This run uses the ASAP7 PDK with modified .lib files. The gates' delay, capacitance and power values were changed, so the results differ from those of the original ASAP7. The other PDK files (.lef, .gds, wire RC) are unchanged.

--- config.mk ---
export PLATFORM = asap7
export DESIGN_NAME = jk_mod_counter
export DESIGN_NICKNAME = d
export VERILOG_FILES = /design/src/rtl/jk_mod_counter_pkg.sv /design/src/rtl/jk_mod_counter_jk_cell.sv /design/src/rtl/jk_mod_counter.sv
export SDC_FILE = /design/constraint.sdc
export NUM_CORES = 1
export LEC_CHECK = 0
export BC_NLDM_LIB_FILES = /design/modified/asap7sc7p5t_AO_RVT_FF_nldm_211120.lib /design/modified/asap7sc7p5t_INVBUF_RVT_FF_nldm_220122.lib /design/modified/asap7sc7p5t_OA_RVT_FF_nldm_211120.lib /design/modified/asap7sc7p5t_SIMPLE_RVT_FF_nldm_211120.lib /design/modified/asap7sc7p5t_SEQ_RVT_FF_nldm_220123.lib
export BUFFER_PORTS_ARGS = -buffer_cell BUFx3_ASAP7_75t_R
export CORE_AREA = 2 2 6.1 6.3
export CORNER = BC
export DETAILED_ROUTE_END_ITERATION = 16
export DIE_AREA = 0 0 8.1 8.3
export GPL_ROUTABILITY_DRIVEN = 1
export MAX_ROUTING_LAYER = M5
export PLACE_DENSITY = 0.79
export SLEW_MARGIN = 20
export SYNTH_ARGS = -nofsm -noshare
export SYNTH_HDL_FRONTEND = slang
export SYNTH_SLANG_ARGS = --single-unit
--- constraint.sdc ---
# times in ps, capacitances in fF
create_clock -name clk -period 360 [get_ports clk]
set_clock_uncertainty 5 [all_clocks]
set_input_delay 90 -clock clk [delete_from_list [all_inputs] [get_ports clk]]
set_output_delay 90 -clock clk [all_outputs]
set_load 2 [all_outputs]
--- src/rtl/jk_mod_counter_pkg.sv ---
// Shared constants for the JK-cell modulo counter: default geometry and the
// {J,K} input encoding used to steer each storage cell.
package jk_mod_counter_pkg;

    localparam int DEFAULT_WIDTH   = 4;
    localparam int DEFAULT_MODULUS = 10;

    // Encoding is {J,K}.
    typedef enum logic [1:0] {
        JK_HOLD   = 2'b00,
        JK_RESET  = 2'b01,
        JK_SET    = 2'b10,
        JK_TOGGLE = 2'b11
    } jk_code_e;

    // Pick the JK command that moves a cell from cur to nxt. Unchanged bits
    // get HOLD so a disabled counter drives J=K=0 on every cell.
    function automatic jk_code_e jk_encode(input logic cur, input logic nxt);
        if (cur == nxt) begin
            return JK_HOLD;
        end else if (nxt) begin
            return JK_SET;
        end else begin
            return JK_RESET;
        end
    endfunction

endpackage

--- src/rtl/jk_mod_counter_jk_cell.sv ---
// Single JK storage bit with asynchronous active-low clear.
module jk_cell
    import jk_mod_counter_pkg::*;
(
    input  logic clk,
    input  logic reset,
    input  logic j,
    input  logic k,
    output logic q
);

    logic q_q;
    logic q_d;

    // Characteristic equation of a JK flip-flop.
    always_comb begin
        q_d = (j & ~q_q) | (~k & q_q);
    end

    // Storage bit, cleared immediately when reset is low.
    always_ff @(posedge clk or negedge reset) begin
        if (!reset) begin
            q_q <= 1'b0;
        end else begin
            q_q <= q_d;
        end
    end

    assign q = q_q;

endmodule

--- src/rtl/jk_mod_counter.sv ---
// Up/down modulo counter built from JK cells, with saturating parallel load,
// combinational terminal count and a registered wrap pulse.
module jk_mod_counter
    import jk_mod_counter_pkg::*;
#(
    parameter int WIDTH   = DEFAULT_WIDTH,
    parameter int MODULUS = DEFAULT_MODULUS
) (
    input  logic             clk,
    input  logic             reset,
    input  logic             en,
    input  logic             up,
    input  logic             load,
    input  logic [WIDTH-1:0] din,
    output logic [WIDTH-1:0] q,
    output logic             tc,
    output logic             wrap
);

    localparam logic [WIDTH-1:0] MAX_VAL = WIDTH'(MODULUS - 1);

    logic [WIDTH-1:0] count_q;
    logic [WIDTH-1:0] target;
    logic [WIDTH-1:0] j_vec;
    logic [WIDTH-1:0] k_vec;
    logic             tc_int;
    logic             wrap_q;
    logic             wrap_d;

    // Target count for the next edge: load (saturating) beats enabled step beats hold.
    // An out-of-range count left by a fault is pulled back to zero on any step.
    always_comb begin
        target = count_q;
        if (load) begin
            target = (int'(din) < MODULUS) ? din : MAX_VAL;
        end else if (en) begin
            if (int'(count_q) >= MODULUS) begin
                target = '0;
            end else if (up) begin
                target = (count_q == MAX_VAL) ? '0 : count_q + WIDTH'(1);
            end else begin
                target = (count_q == '0) ? MAX_VAL : count_q - WIDTH'(1);
            end
        end
    end

    // Terminal count: the step about to be taken wraps around.
    always_comb begin
        tc_int = en & ~load & ((up & (count_q == MAX_VAL)) | (~up & (count_q == '0)));
        wrap_d = tc_int;
    end

    // Translate the target count into per-cell J/K commands.
    always_comb begin
        j_vec = '0;
        k_vec = '0;
        for (int i = 0; i < WIDTH; i++) begin
            {j_vec[i], k_vec[i]} = jk_encode(count_q[i], target[i]);
        end
    end

    generate
        for (genvar gi = 0; gi < WIDTH; gi++) begin : g_cell
            jk_cell u_cell (
                .clk   (clk),
                .reset (reset),
                .j     (j_vec[gi]),
                .k     (k_vec[gi]),
                .q     (count_q[gi])
            );
        end
    endgenerate

    // Wrap pulse: one cycle high after each edge that took a wrapping step.
    always_ff @(posedge clk or negedge reset) begin
        if (!reset) begin
            wrap_q <= 1'b0;
        end else begin
            wrap_q <= wrap_d;
        end
    end

    assign q    = count_q;
    assign tc   = tc_int;
    assign wrap = wrap_q;

endmodule

--- asap7_excerpts/config.mk ---
# Excerpt of asap7/config.mk
# The design's config.mk overrides what is set with ?=.
export DONT_USE_CELLS          = *x1p*_ASAP7* *xp*_ASAP7*
export DONT_USE_CELLS          += SDF* ICG*
export PLACE_DENSITY ?= 0.60
export MIN_ROUTING_LAYER       ?= M2
export MIN_CLK_ROUTING_LAYER   ?= M4
export MAX_ROUTING_LAYER       ?= M7
--- asap7_excerpts/tech.lef ---
# Excerpt of asap7/lef/asap7_tech_1x_201209.lef
LAYER M2
  TYPE ROUTING ;
  DIRECTION HORIZONTAL ;
  WIDTH 0.018 ;
  PITCH 0.045 0.036 ;
END M2
LAYER M3
  TYPE ROUTING ;
  DIRECTION VERTICAL ;
  PITCH 0.036 ;
  WIDTH 0.018 ;
END M3
LAYER M4
  TYPE ROUTING ;
  DIRECTION HORIZONTAL ;
  PITCH 0.048 ;
  WIDTH 0.024 ;
END M4
LAYER M5
  TYPE ROUTING ;
  DIRECTION VERTICAL ;
  PITCH 0.048 ;
  WIDTH 0.024 ;
END M5
LAYER M6
  TYPE ROUTING ;
  DIRECTION HORIZONTAL ;
  PITCH 0.064 ;
  WIDTH 0.032 ;
END M6
LAYER M7
  TYPE ROUTING ;
  DIRECTION VERTICAL ;
  PITCH 0.064 ;
  WIDTH 0.032 ;
  TYPE ROUTING ;
  DIRECTION VERTICAL ;
END M7
# Excerpt of asap7/lef/asap7sc7p5t_28_R_1x_220121a.lef
SITE asap7sc7p5t
  CLASS CORE ;
  SIZE 0.054 BY 0.270 ;
END asap7sc7p5t
--- asap7_excerpts/setRC.tcl ---
# Excerpt of asap7/setRC.tcl
# Resistance in kohm and capacitance in fF, per um of wire. Final timing uses extracted values instead.
set_layer_rc -layer M2 -resistance 4.62311E-02 -capacitance 1.84542E-01
set_layer_rc -layer M3 -resistance 3.63251E-02 -capacitance 1.53955E-01
set_layer_rc -layer M4 -resistance 2.03083E-02 -capacitance 1.89434E-01
set_layer_rc -layer M5 -resistance 1.93005E-02 -capacitance 1.71593E-01
set_layer_rc -layer M6 -resistance 1.18619E-02 -capacitance 1.76146E-01
set_layer_rc -layer M7 -resistance 1.25311E-02 -capacitance 1.47030E-01
set_wire_rc -signal -resistance 3.23151E-02 -capacitance 1.73323E-01
set_wire_rc -clock -resistance 5.13971E-02 -capacitance 1.44549E-01
--- asap7_excerpts/modified/cells.lib ---
/* modified .lib: these are not the original PDK's values */
/* Excerpt of the modified library that the flow read. Cells: for some kinds of gate, the type with
   the most instances after synthesis (run 1). It also covers part of the worst setup path after
   layout (run 1). Some of that path's arcs have their delay table, with only the index points near
   the path's slews and loads. Further tables are examples, with their first few index points only.
   Units and nominal conditions, the same in each file, are given once. Other cells, attributes and
   tables are omitted. */
/* /design/modified/asap7sc7p5t_AO_RVT_FF_nldm_211120.lib (modified) */
library (asap7sc7p5t_AO_RVT_FF_nldm_211120) {
  delay_model : table_lookup;
  capacitive_load_unit (1,ff);
  leakage_power_unit : "1pW";
  time_unit : "1ps";
  voltage_unit : "1V";
  nom_voltage : 0.77;
  lu_table_template (delay_template_7x7_x1) {
    variable_1 : input_net_transition;
    variable_2 : total_output_net_capacitance;
  }
  cell (AO21x1_ASAP7_75t_R) {
    area : 0.08748;
    leakage_power () {
      value : 30.3456;
    }
    pin (Y) {
      direction : output;
      function : "(A1 * A2) + (B)";
      timing () {
        related_pin : "A1";
        timing_sense : positive_unate;
        timing_type : combinational;
        cell_rise (delay_template_7x7_x1) {
          index_1 ("5, 10, 20");
          index_2 ("0.72, 1.44, 2.88");
          values ( \
            "14.5205, 17.1992, 21.9972", \
            "15.5544, 18.2375, 23.0291", \
            "17.2662, 19.9984, 24.841" \
          );
        }
      }
    }
    pin (A1) {
      direction : input;
      capacitance : 0.713009;
    }
    pin (A2) {
      direction : input;
      capacitance : 0.729299;
    }
    pin (B) {
      direction : input;
      capacitance : 0.729632;
    }
  }
}
/* /design/modified/asap7sc7p5t_INVBUF_RVT_FF_nldm_220122.lib (modified) */
library (asap7sc7p5t_INVBUF_RVT_FF_nldm_211120) {
  lu_table_template (delay_template_7x7_x1) {
    variable_1 : input_net_transition;
    variable_2 : total_output_net_capacitance;
  }
  power_lut_template (power_template_7x7_x1) {
    variable_1 : input_transition_time;
    variable_2 : total_output_net_capacitance;
  }
  cell (BUFx2_ASAP7_75t_R) {
    area : 0.0729;
    leakage_power () {
      value : 52.1872;
    }
    pin (Y) {
      direction : output;
      function : "A";
      internal_power () {
        related_pin : "A";
        rise_power (power_template_7x7_x1) {
          index_1 ("5, 10");
          index_2 ("1.44, 2.88");
          values ( \
            "0.358238, 0.374587", \
            "0.347515, 0.36175" \
          );
        }
      }
    }
    pin (A) {
      direction : input;
      capacitance : 0.536649;
    }
  }
  cell (BUFx3_ASAP7_75t_R) {
    area : 0.08748;
    pin (Y) {
      direction : output;
      function : "A";
      timing () {
        related_pin : "A";
        timing_sense : positive_unate;
        timing_type : combinational;
        cell_rise (delay_template_7x7_x1) {
          index_1 ("10, 20");
          index_2 ("1.44, 2.88");
          values ( \
            "11.1586, 12.561", \
            "13.4517, 14.8708" \
          );
        }
      }
    }
    pin (A) {
      direction : input;
      capacitance : 0.644967;
    }
  }
  cell (INVx1_ASAP7_75t_R) {
    area : 0.04374;
    leakage_power () {
      value : 11.7418;
    }
    pin (Y) {
      direction : output;
      function : "!A";
    }
    pin (A) {
      direction : input;
      capacitance : 0.909342;
    }
  }
  cell (INVx6_ASAP7_75t_R) {
    area : 0.11664;
    pin (Y) {
      direction : output;
      function : "!A";
      timing () {
        related_pin : "A";
        timing_sense : negative_unate;
        timing_type : combinational;
        cell_rise (delay_template_7x7_x1) {
          index_1 ("20, 40");
          index_2 ("5.76, 11.52");
          values ( \
            "12.8433, 17.7104", \
            "17.0031, 23.507" \
          );
        }
      }
    }
    pin (A) {
      direction : input;
      capacitance : 5.14248;
    }
  }
}
/* /design/modified/asap7sc7p5t_OA_RVT_FF_nldm_211120.lib (modified) */
library (asap7sc7p5t_OA_RVT_FF_nldm_211120) {
  lu_table_template (delay_template_7x7_x1) {
    variable_1 : input_net_transition;
    variable_2 : total_output_net_capacitance;
  }
  power_lut_template (power_template_7x7_x1) {
    variable_1 : input_transition_time;
    variable_2 : total_output_net_capacitance;
  }
  cell (OA21x2_ASAP7_75t_R) {
    area : 0.10206;
    leakage_power () {
      value : 59.1965;
    }
    pin (Y) {
      direction : output;
      function : "(A1 * B) + (A2 * B)";
      timing () {
        related_pin : "A1";
        timing_sense : positive_unate;
        timing_type : combinational;
        cell_rise (delay_template_7x7_x1) {
          index_1 ("5, 10, 20");
          index_2 ("1.44, 2.88, 5.76");
          values ( \
            "15.6223, 18.15, 22.4796", \
            "17.0821, 19.6103, 23.9366", \
            "19.8808, 22.383, 26.7005" \
          );
        }
      }
      internal_power () {
        related_pin : "B";
        when : "(!A1 * A2)";
        rise_power (power_template_7x7_x1) {
          index_1 ("5, 10, 20");
          index_2 ("1.44, 2.88, 5.76");
          values ( \
            "0.30954, 0.323865, 0.339828", \
            "0.301129, 0.314503, 0.331314", \
            "0.294349, 0.303919, 0.309814" \
          );
        }
      }
    }
    pin (A1) {
      direction : input;
      capacitance : 0.840966;
    }
    pin (A2) {
      direction : input;
      capacitance : 0.881946;
    }
    pin (B) {
      direction : input;
      capacitance : 0.865397;
    }
  }
}
/* /design/modified/asap7sc7p5t_SIMPLE_RVT_FF_nldm_211120.lib (modified) */
library (asap7sc7p5t_SIMPLE_RVT_FF_nldm_250407) {
  lu_table_template (delay_template_7x7) {
    variable_1 : input_net_transition;
    variable_2 : total_output_net_capacitance;
  }
  cell (AND3x1_ASAP7_75t_R) {
    area : 0.08748;
    cell_leakage_power : 37.3997;
    leakage_power () {
      value : 37.3997;
    }
    pin (Y) {
      direction : output;
      function : "(A * B * C)";
    }
    pin (A) {
      direction : input;
      capacitance : 0.855852;
    }
    pin (B) {
      direction : input;
      capacitance : 0.802306;
    }
    pin (C) {
      direction : input;
      capacitance : 0.845496;
    }
  }
  cell (AND4x1_ASAP7_75t_R) {
    area : 0.10206;
    pin (Y) {
      direction : output;
      function : "(A * B * C * D)";
      timing () {
        related_pin : "D";
        timing_sense : positive_unate;
        timing_type : combinational;
        cell_rise (delay_template_7x7) {
          index_1 ("10, 20");
          index_2 ("1.44, 2.88");
          values ( \
            "22.0194, 26.275", \
            "22.9343, 27.1867" \
          );
        }
      }
    }
    pin (A) {
      direction : input;
      capacitance : 0.861443;
    }
    pin (B) {
      direction : input;
      capacitance : 0.804155;
    }
    pin (C) {
      direction : input;
      capacitance : 0.801865;
    }
    pin (D) {
      direction : input;
      capacitance : 0.825373;
    }
  }
  cell (NAND2x1_ASAP7_75t_R) {
    area : 0.08748;
    cell_leakage_power : 51.8462;
    leakage_power () {
      value : 51.8462;
    }
    pin (Y) {
      direction : output;
      function : "(!A) + (!B)";
      timing () {
        related_pin : "B";
        timing_sense : negative_unate;
        timing_type : combinational;
        cell_rise (delay_template_7x7) {
          index_1 ("5, 10, 20");
          index_2 ("0.72, 1.44");
          values ( \
            "5.04598, 6.73279", \
            "6.32113, 8.03228", \
            "8.13742, 10.4004" \
          );
        }
        cell_fall (delay_template_7x7) {
          index_1 ("20, 40, 80");
          index_2 ("1.44, 2.88");
          values ( \
            "8.06652, 11.1973", \
            "9.9451, 14.0863", \
            "11.9145, 17.4689" \
          );
        }
      }
    }
    pin (A) {
      direction : input;
      capacitance : 1.11135;
    }
    pin (B) {
      direction : input;
      capacitance : 1.11297;
    }
  }
  cell (NOR2x1_ASAP7_75t_R) {
    area : 0.08748;
    cell_leakage_power : 21.1015;
    leakage_power () {
      value : 21.1015;
    }
    pin (Y) {
      direction : output;
      function : "(!A * !B)";
      timing () {
        related_pin : "A";
        timing_sense : negative_unate;
        timing_type : combinational;
        cell_rise (delay_template_7x7) {
          index_1 ("5, 10, 20");
          index_2 ("0.72, 1.44, 2.88");
          values ( \
            "8.71783, 11.145, 15.8923", \
            "10.2837, 12.7884, 17.5594", \
            "12.3011, 15.2874, 20.5887" \
          );
        }
      }
    }
    pin (A) {
      direction : input;
      capacitance : 0.99139;
    }
    pin (B) {
      direction : input;
      capacitance : 1.00481;
    }
  }
  cell (OR3x1_ASAP7_75t_R) {
    area : 0.08748;
    cell_leakage_power : 29.8507;
    leakage_power () {
      value : 29.8507;
    }
    pin (Y) {
      direction : output;
      function : "(A) + (B) + (C)";
      timing () {
        related_pin : "C";
        timing_sense : positive_unate;
        timing_type : combinational;
        cell_fall (delay_template_7x7) {
          index_1 ("5, 10, 20, 40");
          index_2 ("0.72, 1.44");
          values ( \
            "17.3783, 19.6374", \
            "18.1566, 20.4148", \
            "19.655, 21.9028", \
            "21.8999, 24.2219" \
          );
        }
      }
    }
    pin (A) {
      direction : input;
      capacitance : 0.77136;
    }
    pin (B) {
      direction : input;
      capacitance : 0.723561;
    }
    pin (C) {
      direction : input;
      capacitance : 0.762596;
    }
  }
  cell (TIEHIx1_ASAP7_75t_R) {
    area : 0.04374;
    cell_leakage_power : 0.44972;
    leakage_power () {
      value : 0.44972;
    }
    pin (H) {
      direction : output;
      function : "1";
    }
  }
  cell (XNOR2x2_ASAP7_75t_R) {
    area : 0.16038;
    cell_leakage_power : 80.2698;
    leakage_power () {
      value : 80.2698;
    }
    pin (Y) {
      direction : output;
      function : "(A * B) + (!A * !B)";
      timing () {
        related_pin : "A";
        timing_sense : non_unate;
        timing_type : combinational;
        cell_rise (delay_template_7x7) {
          index_1 ("5, 10, 20");
          index_2 ("1.44, 2.88");
          values ( \
            "18.2471, 20.2424", \
            "19.2638, 21.2639", \
            "21.0434, 23.0409" \
          );
        }
      }
    }
    pin (A) {
      direction : input;
      capacitance : 1.29869;
    }
    pin (B) {
      direction : input;
      capacitance : 1.21721;
    }
  }
}
/* /design/modified/asap7sc7p5t_SEQ_RVT_FF_nldm_220123.lib (modified) */
library (asap7sc7p5t_SEQ_RVT_FF_nldm_220123) {
  lu_table_template (delay_template_7x7) {
    variable_1 : input_net_transition;
    variable_2 : total_output_net_capacitance;
  }
  power_lut_template (passive_power_template_7x1) {
    variable_1 : input_transition_time;
  }
  cell (DFFASRHQNx1_ASAP7_75t_R) {
    area : 0.37908;
    leakage_power () {
      value : 108.682;
    }
    pin (QN) {
      direction : output;
      function : "IQN";
      timing () {
        related_pin : "CLK";
        timing_sense : non_unate;
        timing_type : rising_edge;
        cell_fall (delay_template_7x7) {
          index_1 ("5, 10, 20");
          index_2 ("5.76, 11.52, 23.04");
          values ( \
            "39.4729, 50.348, 69.7609", \
            "40.5474, 51.4221, 70.8183", \
            "42.511, 53.3837, 72.7762" \
          );
        }
      }
    }
    pin (CLK) {
      direction : input;
      capacitance : 0.593719;
      internal_power () {
        when : "(!D * !RESETN * !SETN * !QN)";
        rise_power (passive_power_template_7x1) {
          index_1 ("5, 10");
          values ( \
            "0.36126, 0.356033" \
          );
        }
      }
    }
    pin (D) {
      direction : input;
      capacitance : 0.735646;
    }
    pin (RESETN) {
      direction : input;
      capacitance : 0.947433;
    }
    pin (SETN) {
      direction : input;
      capacitance : 1.37406;
    }
    ff (IQN,IQNN) {
      clear : "!SETN";
      clocked_on : "CLK";
      next_state : "!D";
      preset : "!RESETN";
    }
  }
}
Results with the modified .lib:
=== The excerpt's cells in the synthesized netlist (run 1) ===
{| class="wikitable"
|+ Cells by type
! library cell !! count !! area (sq um)
|-
| OA21x2 || 6 || 0.612
|-
| BUFx2 || 6 || 0.437
|-
| DFFASRHQNx1 || 5 || 1.895
|-
| AO21x1 || 5 || 0.437
|-
| INVx1 || 5 || 0.219
|-
| AND3x1 || 4 || 0.350
|-
| OR3x1 || 4 || 0.350
|-
| NAND2x1 || 3 || 0.262
|-
| NOR2x1 || 3 || 0.262
|-
| XNOR2x2 || 2 || 0.321
|-
| INVx6 || 2 || 0.233
|-
| BUFx3 || 2 || 0.175
|-
| AND4x1 || 1 || 0.102
|-
| TIEHIx1 || 1 || 0.044
|-
| other types (11) || 14 || 1.618
|-
| all cells || 63 || 7.319
|}

=== Worst setup path after layout (run 1), arc by arc ===
With extracted wires. A load is pins plus wire; the timer also models wire resistance, so a delay can differ from the table's value at that load.

* Path type: register to output
* Clock arrival at the launching flip-flop: 21.7 ps

{| class="wikitable"
|+ Arcs
! library cell !! timing arc !! transitions !! input wire delay (ps) !! slew at the input (ps) !! load (fF) !! arc delay (ps) !! output arrival (ps)
|-
| DFFASRHQNx1 || CLK->QN || rise->fall || 0.0 || 8.0 || 8.26 || 44.1 || 65.8
|-
| INVx6 || A->Y || fall->rise || 1.4 || 39.4 || 6.39 || 17.2 || 84.4
|-
| NAND2x1 || B->Y || rise->fall || 1.1 || 22.1 || 2.70 || 11.0 || 96.6
|-
| OR3x1 || C->Y || fall->fall || 0.1 || 17.3 || 1.32 || 21.1 || 117.8
|-
| NAND2x1 || B->Y || fall->rise || 0.1 || 11.0 || 1.15 || 7.5 || 125.4
|-
| AND4x1 || D->Y || rise->rise || 0.2 || 10.5 || 1.61 || 22.5 || 148.1
|-
| BUFx3 || A->Y || rise->rise || 0.1 || 14.1 || 2.22 || 12.8 || 161.0
|}

* Data arrival time: 161.2 ps
* Required time: 265.0 ps
* Slack: 103.8 ps

Results with the modified .lib:
==> results of run 1 <==
==> cell type report <==
| type | count | area [sq um] |
|---|---|---|
| Fill cell | 102 | 7.188 |
| Multi-Input combinational cell | 37 | 3.835 |
| Sequential cell | 5 | 1.895 |
| Timing Repair Buffer | 14 | 1.225 |
| Tap cell | 30 | 0.8748 |
| Inverter | 10 | 0.6415 |
| Clock buffer | 4 | 0.3062 |
| Tie cell | 5 | 0.2187 |
==> critical path, delay by kind of cell (launching register included) <==
kind          cells  cell delay [ps]
buf+inv           2               30
simple gates      4               62
flops             1               44
==> per-layer routing <==
metal	wire (um)	GRT usage	up-vias	share of wire
M7	0	-	-	0
M6	0	-	0	0
M5	12	0.01805	0	0.081
M4	3	0.002400	12	0.020
M3	75	0.05757	19	0.50
M2	57	0.05460	292	0.38
M1	-	-	226	-
==> final timing paths <==
| check | startpoint | endpoint | slack, ps | cells past startpoint |
|---|---|---|---|---|
| max | g_cell[3].u_cell.q$_DFF_PN0_ | tc | 104 | 6 |
| min in group clk | g_cell[0].u_cell.q$_DFF_PN0_ | wrap$_DFF_PN0_ | 65 | 3 |
| min | reset | g_cell[2].u_cell.q$_DFF_PN0_ | 60 | 1 |
| max reg2reg | g_cell[0].u_cell.q$_DFF_PN0_ | g_cell[1].u_cell.q$_DFF_PN0_ | 189 | 5 |
| max in group asynchronous | reset | wrap$_DFF_PN0_ | 281 | 1 |
| min reg2reg | g_cell[0].u_cell.q$_DFF_PN0_ | wrap$_DFF_PN0_ | 65 | 3 |
==> cell families after synthesis <==
group	share of synthesized area
flip-flops	0.2590
buffers and inverters	0.2112
AO/OA/AOI/OAI	0.2390
other	0.005976
XOR/XNOR	0.04382
AND/OR/NAND/NOR	0.2410
==> stage by stage <==
| stage | hold slack, ps | util | total power [uW] | instances | worst slack [ps] |
|---|---|---|---|---|---|
| 2_1_floorplan | 61.07 | - | 69.18 | 67 | 115.5 |
| 3_3_place_gp | 64.96 | 0.5369 | 72.19 | 101 | 106.9 |
| 3_5_place_dp | 65.17 | 0.5369 | 72.41 | 101 | 106.3 |
| 4_1_cts | 60.16 | 0.5559 | 107.5 | 105 | 104.4 |
| 5_1_grt | 59.61 | 0.5559 | 110.2 | 105 | 99.11 |
| 6_report | 60.33 | 0.5559 | 106.9 | 105 | 103.8 |
==> report_power, final <==
part	switching (uW)	internal, uW	total (uW)	leakage, uW
Combinational	16.6	27.0	43.6	0.00211
Sequential	8.14	20.2	28.4	0.000320
Clock	9.14	25.9	35.0	0.000117
==> cells in the final DEF (no fill, tap or decap), types with 2 or more instances in the layout <==
master        n
INVx2         2
AO221x1       2
XNOR2x2       2
INVx1         5
NAND2x1       3
NOR2x1        3
OA21x2        6
DFFASRHQNx1   5
AND3x1        4
TIEHIx1       5
AO21x1        5
OR3x1         4
BUFx3        15
BUFx2         3
INVx6         2
==> flip-flops by register name, indices dropped and copies added, names as in the netlist <==
register / count
g_cell.u_cell.q: 4
wrap: 1
==> qor.csv, run 1 <==
stage;metric;value;unit
status;status;completed;
yosys;yosys warns;1;
critical_path;CP max FO;7;
global_routing;pin count of the biggest net entering global routing;12;
die;die area;67.23;sq um
critical_path;Critical Path RT;265;ps
finish;area grow syn2layout;22.91;%
cts;CTS H-Tree Depth;1;
placement;detailed placement HPWL;127.6;um
finish;fin nets;85;
timing;maximum clock rate;3.903;GHz
cts;post-CTS sizing;0;
drt;Detailed Route WL;149;um
finish;share of cells above drive strength 1;0.4933;
pwr;leakage power;0.002546;uW
drt;Vias/cell;5.229;
placement;PortBufs;14;
placement;routability cong.;0.5707;
cts;CTS Root Cell;BUFx2;
drt;via total after detailed routing;549;
yosys;post-synthesis sequential area ratio;0.2590;
timing;Tightest Pin Transition;57.63;ps
yosys;Yosys top cell by area;DFFASRHQNx1;
critical_path;Setup crit start kind;flip-flop;
pwr;pwr/cell area;11890;nW/um^2
global_routing;first-pass GRT wire length;240;um
timing;min Tclk post-route;256.2;ps
finish;design area;8.996;sq um
timing;final worst-path cycle share;0.7118;
yosys;Commonest cells post-synth;6 x BUFx2, 6 x OA21x2, 5 x AO21x1, 5 x DFFASRHQNx1, 5 x INVx1;
cts;cts bufs inserted;3;
cts;TritonCTS Sinks;5;
critical_path;Critical-path top delay cell;DFFASRHQNx1;
hold_path;Hold/Removal Path Class;input port to async pin;
cts;Post-CTS Setup Bufs;0;
drt;Post-route DRC;0;
cts;Max Root-Sink Buffers;2;
timing;slew margin rel.;0.8199;
drt;Routed Antenna Nets;0;
timing;final hold vios;0;
timing;Final setup viols;0;
critical_path;CP arrival;161;ps
drt;DR WL/cell;1.419;um
cts;worst skew pair latency;22;ps
cts;Reg clk slew, reported paths;8;ps
critical_path;Worst setup EP type;output port;
yosys;Async S/R FF share, synth;1.000;
global_routing;vias in the first global route;530;
yosys;synth unique cells;25;
pwr;VDD IR max;2.768;mV
critical_path;CP max stage delay;44;ps
critical_path;critical path type;flip-flop to output port;
cts;Post-CTS Hold Buffers;0;
cts;CTS tree;done;
yosys;Synth Area per Inst;0.1162;sq um
drt;initial DRC count;2;
drt;Pre-antenna DRT Iters;3;
timing;RSZ-0062 raised after global routing;false;
die;chip width;8.100;um
yosys;Primary FF master, synth;DFFASRHQNx1;
critical_path;Top cell by count, worst path;NAND2x1;
global_routing;gr ovfl total;0;
yosys;flops & latches, synth;5;
timing;setup TNS;0;ps
yosys;Mapped Area;7.319;sq um
yosys;top post-synthesis cells by area;DFFASRHQNx1 26%, OA21x2 8.4%, AO21x1 6.0%;
finish;antenna cell count;0;
die;FP Rows;15;
critical_path;CP cell instances;INVx6, NAND2x1, OR3x1, NAND2x1, AND4x1, BUFx3;
die;Die Y;8.300;um
die;Initial Utilization;0.4522;
placement;DP Area;8.690;sq um
yosys;cell count after synthesis;63;
timing;fin. max-slew vios;0;
job;max cap viols;0;
die;io pins;15;
yosys;top-area cell type share of the netlist area;0.2590;
die;core area;16.18;sq um
global_routing;Global Route Usage Sum;0.03564;
Power figures use the tool's default switching activity.
==> run 2: changes to the inputs <==
clock period = 260 ps   (was 360 ps; I/O delays follow)
Results with the modified .lib:
==> qor.csv, run 2 (synthesis gave the netlist of run 1 again) <==
stage;metric;value;unit;change
status;status;completed;;
pwr;internal power;101.2;uW;+38%
cts;worst skew pair latency;22;ps;about the same
pwr;Psw;47.47;uW;+40%
drt;initial DRC count;12;;+10
critical_path;CP arrival;159;ps;-2 ps
global_routing;pin count of the biggest net entering global routing;12;;unchanged
drt;Vias/cell;5.410;;+3.5%
critical_path;Critical Path RT;190;ps;-75 ps
placement;Post-Place Cells;101;;unchanged
pwr;leakage power;0.002546;uW;unchanged
timing;final worst-path cycle share;0.8818;;
global_routing;vias in the first global route;533;;+0.57%
timing;Tightest Pin Transition;57.79;ps;+0.1609 ps
critical_path;CP max FO;7;;unchanged
drt;via total after detailed routing;568;;+3.5%
finish;max reg flops;4;;unchanged
pwr;pwr/cell area;16520;nW/um^2;+39%
pwr;Reg power frac;0.265;;about the same
timing;final hold vios;0;;unchanged
finish;fin nets;85;;unchanged
cts;Reg clk slew, reported paths;9;ps;about the same
placement;PortBufs;14;;unchanged
critical_path;critical path type;flip-flop to output port;;
global_routing;first-pass GRT wire length;234;um;-2.5%
cts;CTS H-Tree Depth;1;;unchanged
cts;CTS tree;done;;
finish;multi-input logic area;3.835;sq um;unchanged
cts;TritonCTS Sinks;5;;unchanged
die;die area;67.23;sq um;unchanged
finish;commonest non-fill, non-tap cell in the layout;BUFx3;;
global_routing;M2 usage;0.05195;;-0.002654
cts;Max Root-Sink Buffers;2;;unchanged
critical_path;Setup crit start kind;flip-flop;;
die;core area;16.18;sq um;unchanged
finish;register area;1.895;sq um;unchanged
drt;Detailed Route WL;158;um;+6.0%
die;Die Y;8.300;um;unchanged
placement;routability cong.;0.5315;;-6.9%
drt;Pre-antenna DRT Iters;2;;-1
global_routing;gr busiest metal;M3;;
hold_path;Hold/Removal Path Class;input port to async pin;;
drt;Post-route DRC;0;;unchanged
placement;detailed placement HPWL;136.4;um;+6.9%
finish;antenna cell count;0;;unchanged
pwr;VDD IR max;2.865;mV;+3.5%
die;Initial Utilization;0.4522;;unchanged
finish;final core occ;0.5559;;unchanged
cts;CTS Root Cell;BUFx2;;
critical_path;Worst setup EP type;output port;;
pwr;combinational share of power;0.407;;about the same
drt;DR WL/cell;1.505;um;+6.0%
timing;Final setup viols;0;;unchanged
finish;Finished Layout Cells;105;;unchanged
timing;fin. max-slew vios;0;;unchanged
cts;cts bufs inserted;3;;unchanged
finish;commonest non-fill, non-tap cells in the layout;15 x BUFx3, 6 x OA21x2;;
global_routing;gr ovfl total;0;;unchanged
die;FP Rows;15;;unchanged
job;max cap viols;0;;unchanged
finish;share of cells above drive strength 1;0.4933;;unchanged
timing;maximum clock rate;4.362;GHz;
global_routing;GR Util M4;0.002400;;unchanged
global_routing;Global Route Usage Sum;0.03713;;+0.001486
timing;setup TNS;0;ps;unchanged
cts;post-CTS sizing;0;;unchanged
finish;Fill cells;93;;-8.8%
die;io pins;15;;unchanged
drt;Routed Antenna Nets;0;;unchanged
pwr;Sw Share;0.3194;;+0.002457
global_routing;routing usage on M3;0.05896;;+0.001393
timing;slew margin rel.;0.8194;;about the same
pwr;Clock Power Share;0.328;;about the same
cts;Post-CTS Setup Bufs;0;;unchanged
die;chip width;8.100;um;unchanged
finish;area grow syn2layout;22.91;%;unchanged
cts;Post-CTS Hold Buffers;0;;unchanged
timing;min Tclk post-route;229.3;ps;
timing;RSZ-0062 raised after global routing;false;;
run 2: layout make-up:
cell class	instances	share of cell area
clock buffers	4	0.03404
inverters	10	0.07131
multi-input cells	37	0.4263
flip-flops and latches	5	0.2107
well taps	30	0.09724
tie cells	5	0.02431
repair buffers	14	0.1361
run 2: metrics by stage:
step | total power, uW | area (sq um) | hold slack (ps) | setup slack (ps)
6_report | 148.6 | 8.996 | 35.21 | 30.74
5_1_grt | 152.8 | 8.996 | 34.89 | 27.63
2_1_floorplan | 95.79 | 7.494 | 48.17 | 65.55
4_1_cts | 149.3 | 8.996 | 35.16 | 31.39
3_5_place_dp | 100.4 | 8.690 | 59.84 | 55.43
3_3_place_gp | 99.89 | 8.690 | 59.80 | 56.48
run 2: metal layers:
metal	up-vias	wire, um
M5	0	16
M1	226	-
M6	0	0
M7	-	0
M2	284	55
M3	46	76
M4	12	9
run 2: power by group through the flow:
stage / Clock [uW] / Combinational, uW / Sequential (uW)
global route: 50.5 / 62.6 / 39.7
detailed placement: 0 / 60.7 / 39.7
finish: 48.7 / 60.5 / 39.4
global placement: 0 / 60.3 / 39.6
CTS: 49.2 / 60.8 / 39.3
floorplan: 0 / 63.9 / 31.9
run 2: critical path, stage by stage (launching register included):
cell and delay, ps:
DFFASRHQNx1 44, INVx6 17, NAND2x1 11, OR3x1 21, NAND2x1 7, AND4x1 22
BUFx3 13
run 2: final timing paths:
| kind | to | slack, ps | startpoint | cells past startpoint |
|---|---|---|---|---|
| max in group asynchronous | g_cell[2].u_cell.q$_DFF_PN0_ | 206 | reset | 1 |
| worst min-delay path | g_cell[3].u_cell.q$_DFF_PN0_ | 35 | reset | 1 |
| worst min register to register | wrap$_DFF_PN0_ | 64 | g_cell[0].u_cell.q$_DFF_PN0_ | 3 |
| worst max-delay path | tc | 31 | g_cell[3].u_cell.q$_DFF_PN0_ | 6 |
| worst max register to register | g_cell[1].u_cell.q$_DFF_PN0_ | 88 | g_cell[0].u_cell.q$_DFF_PN0_ | 5 |
| min in group clk | wrap$_DFF_PN0_ | 53 | en | 2 |
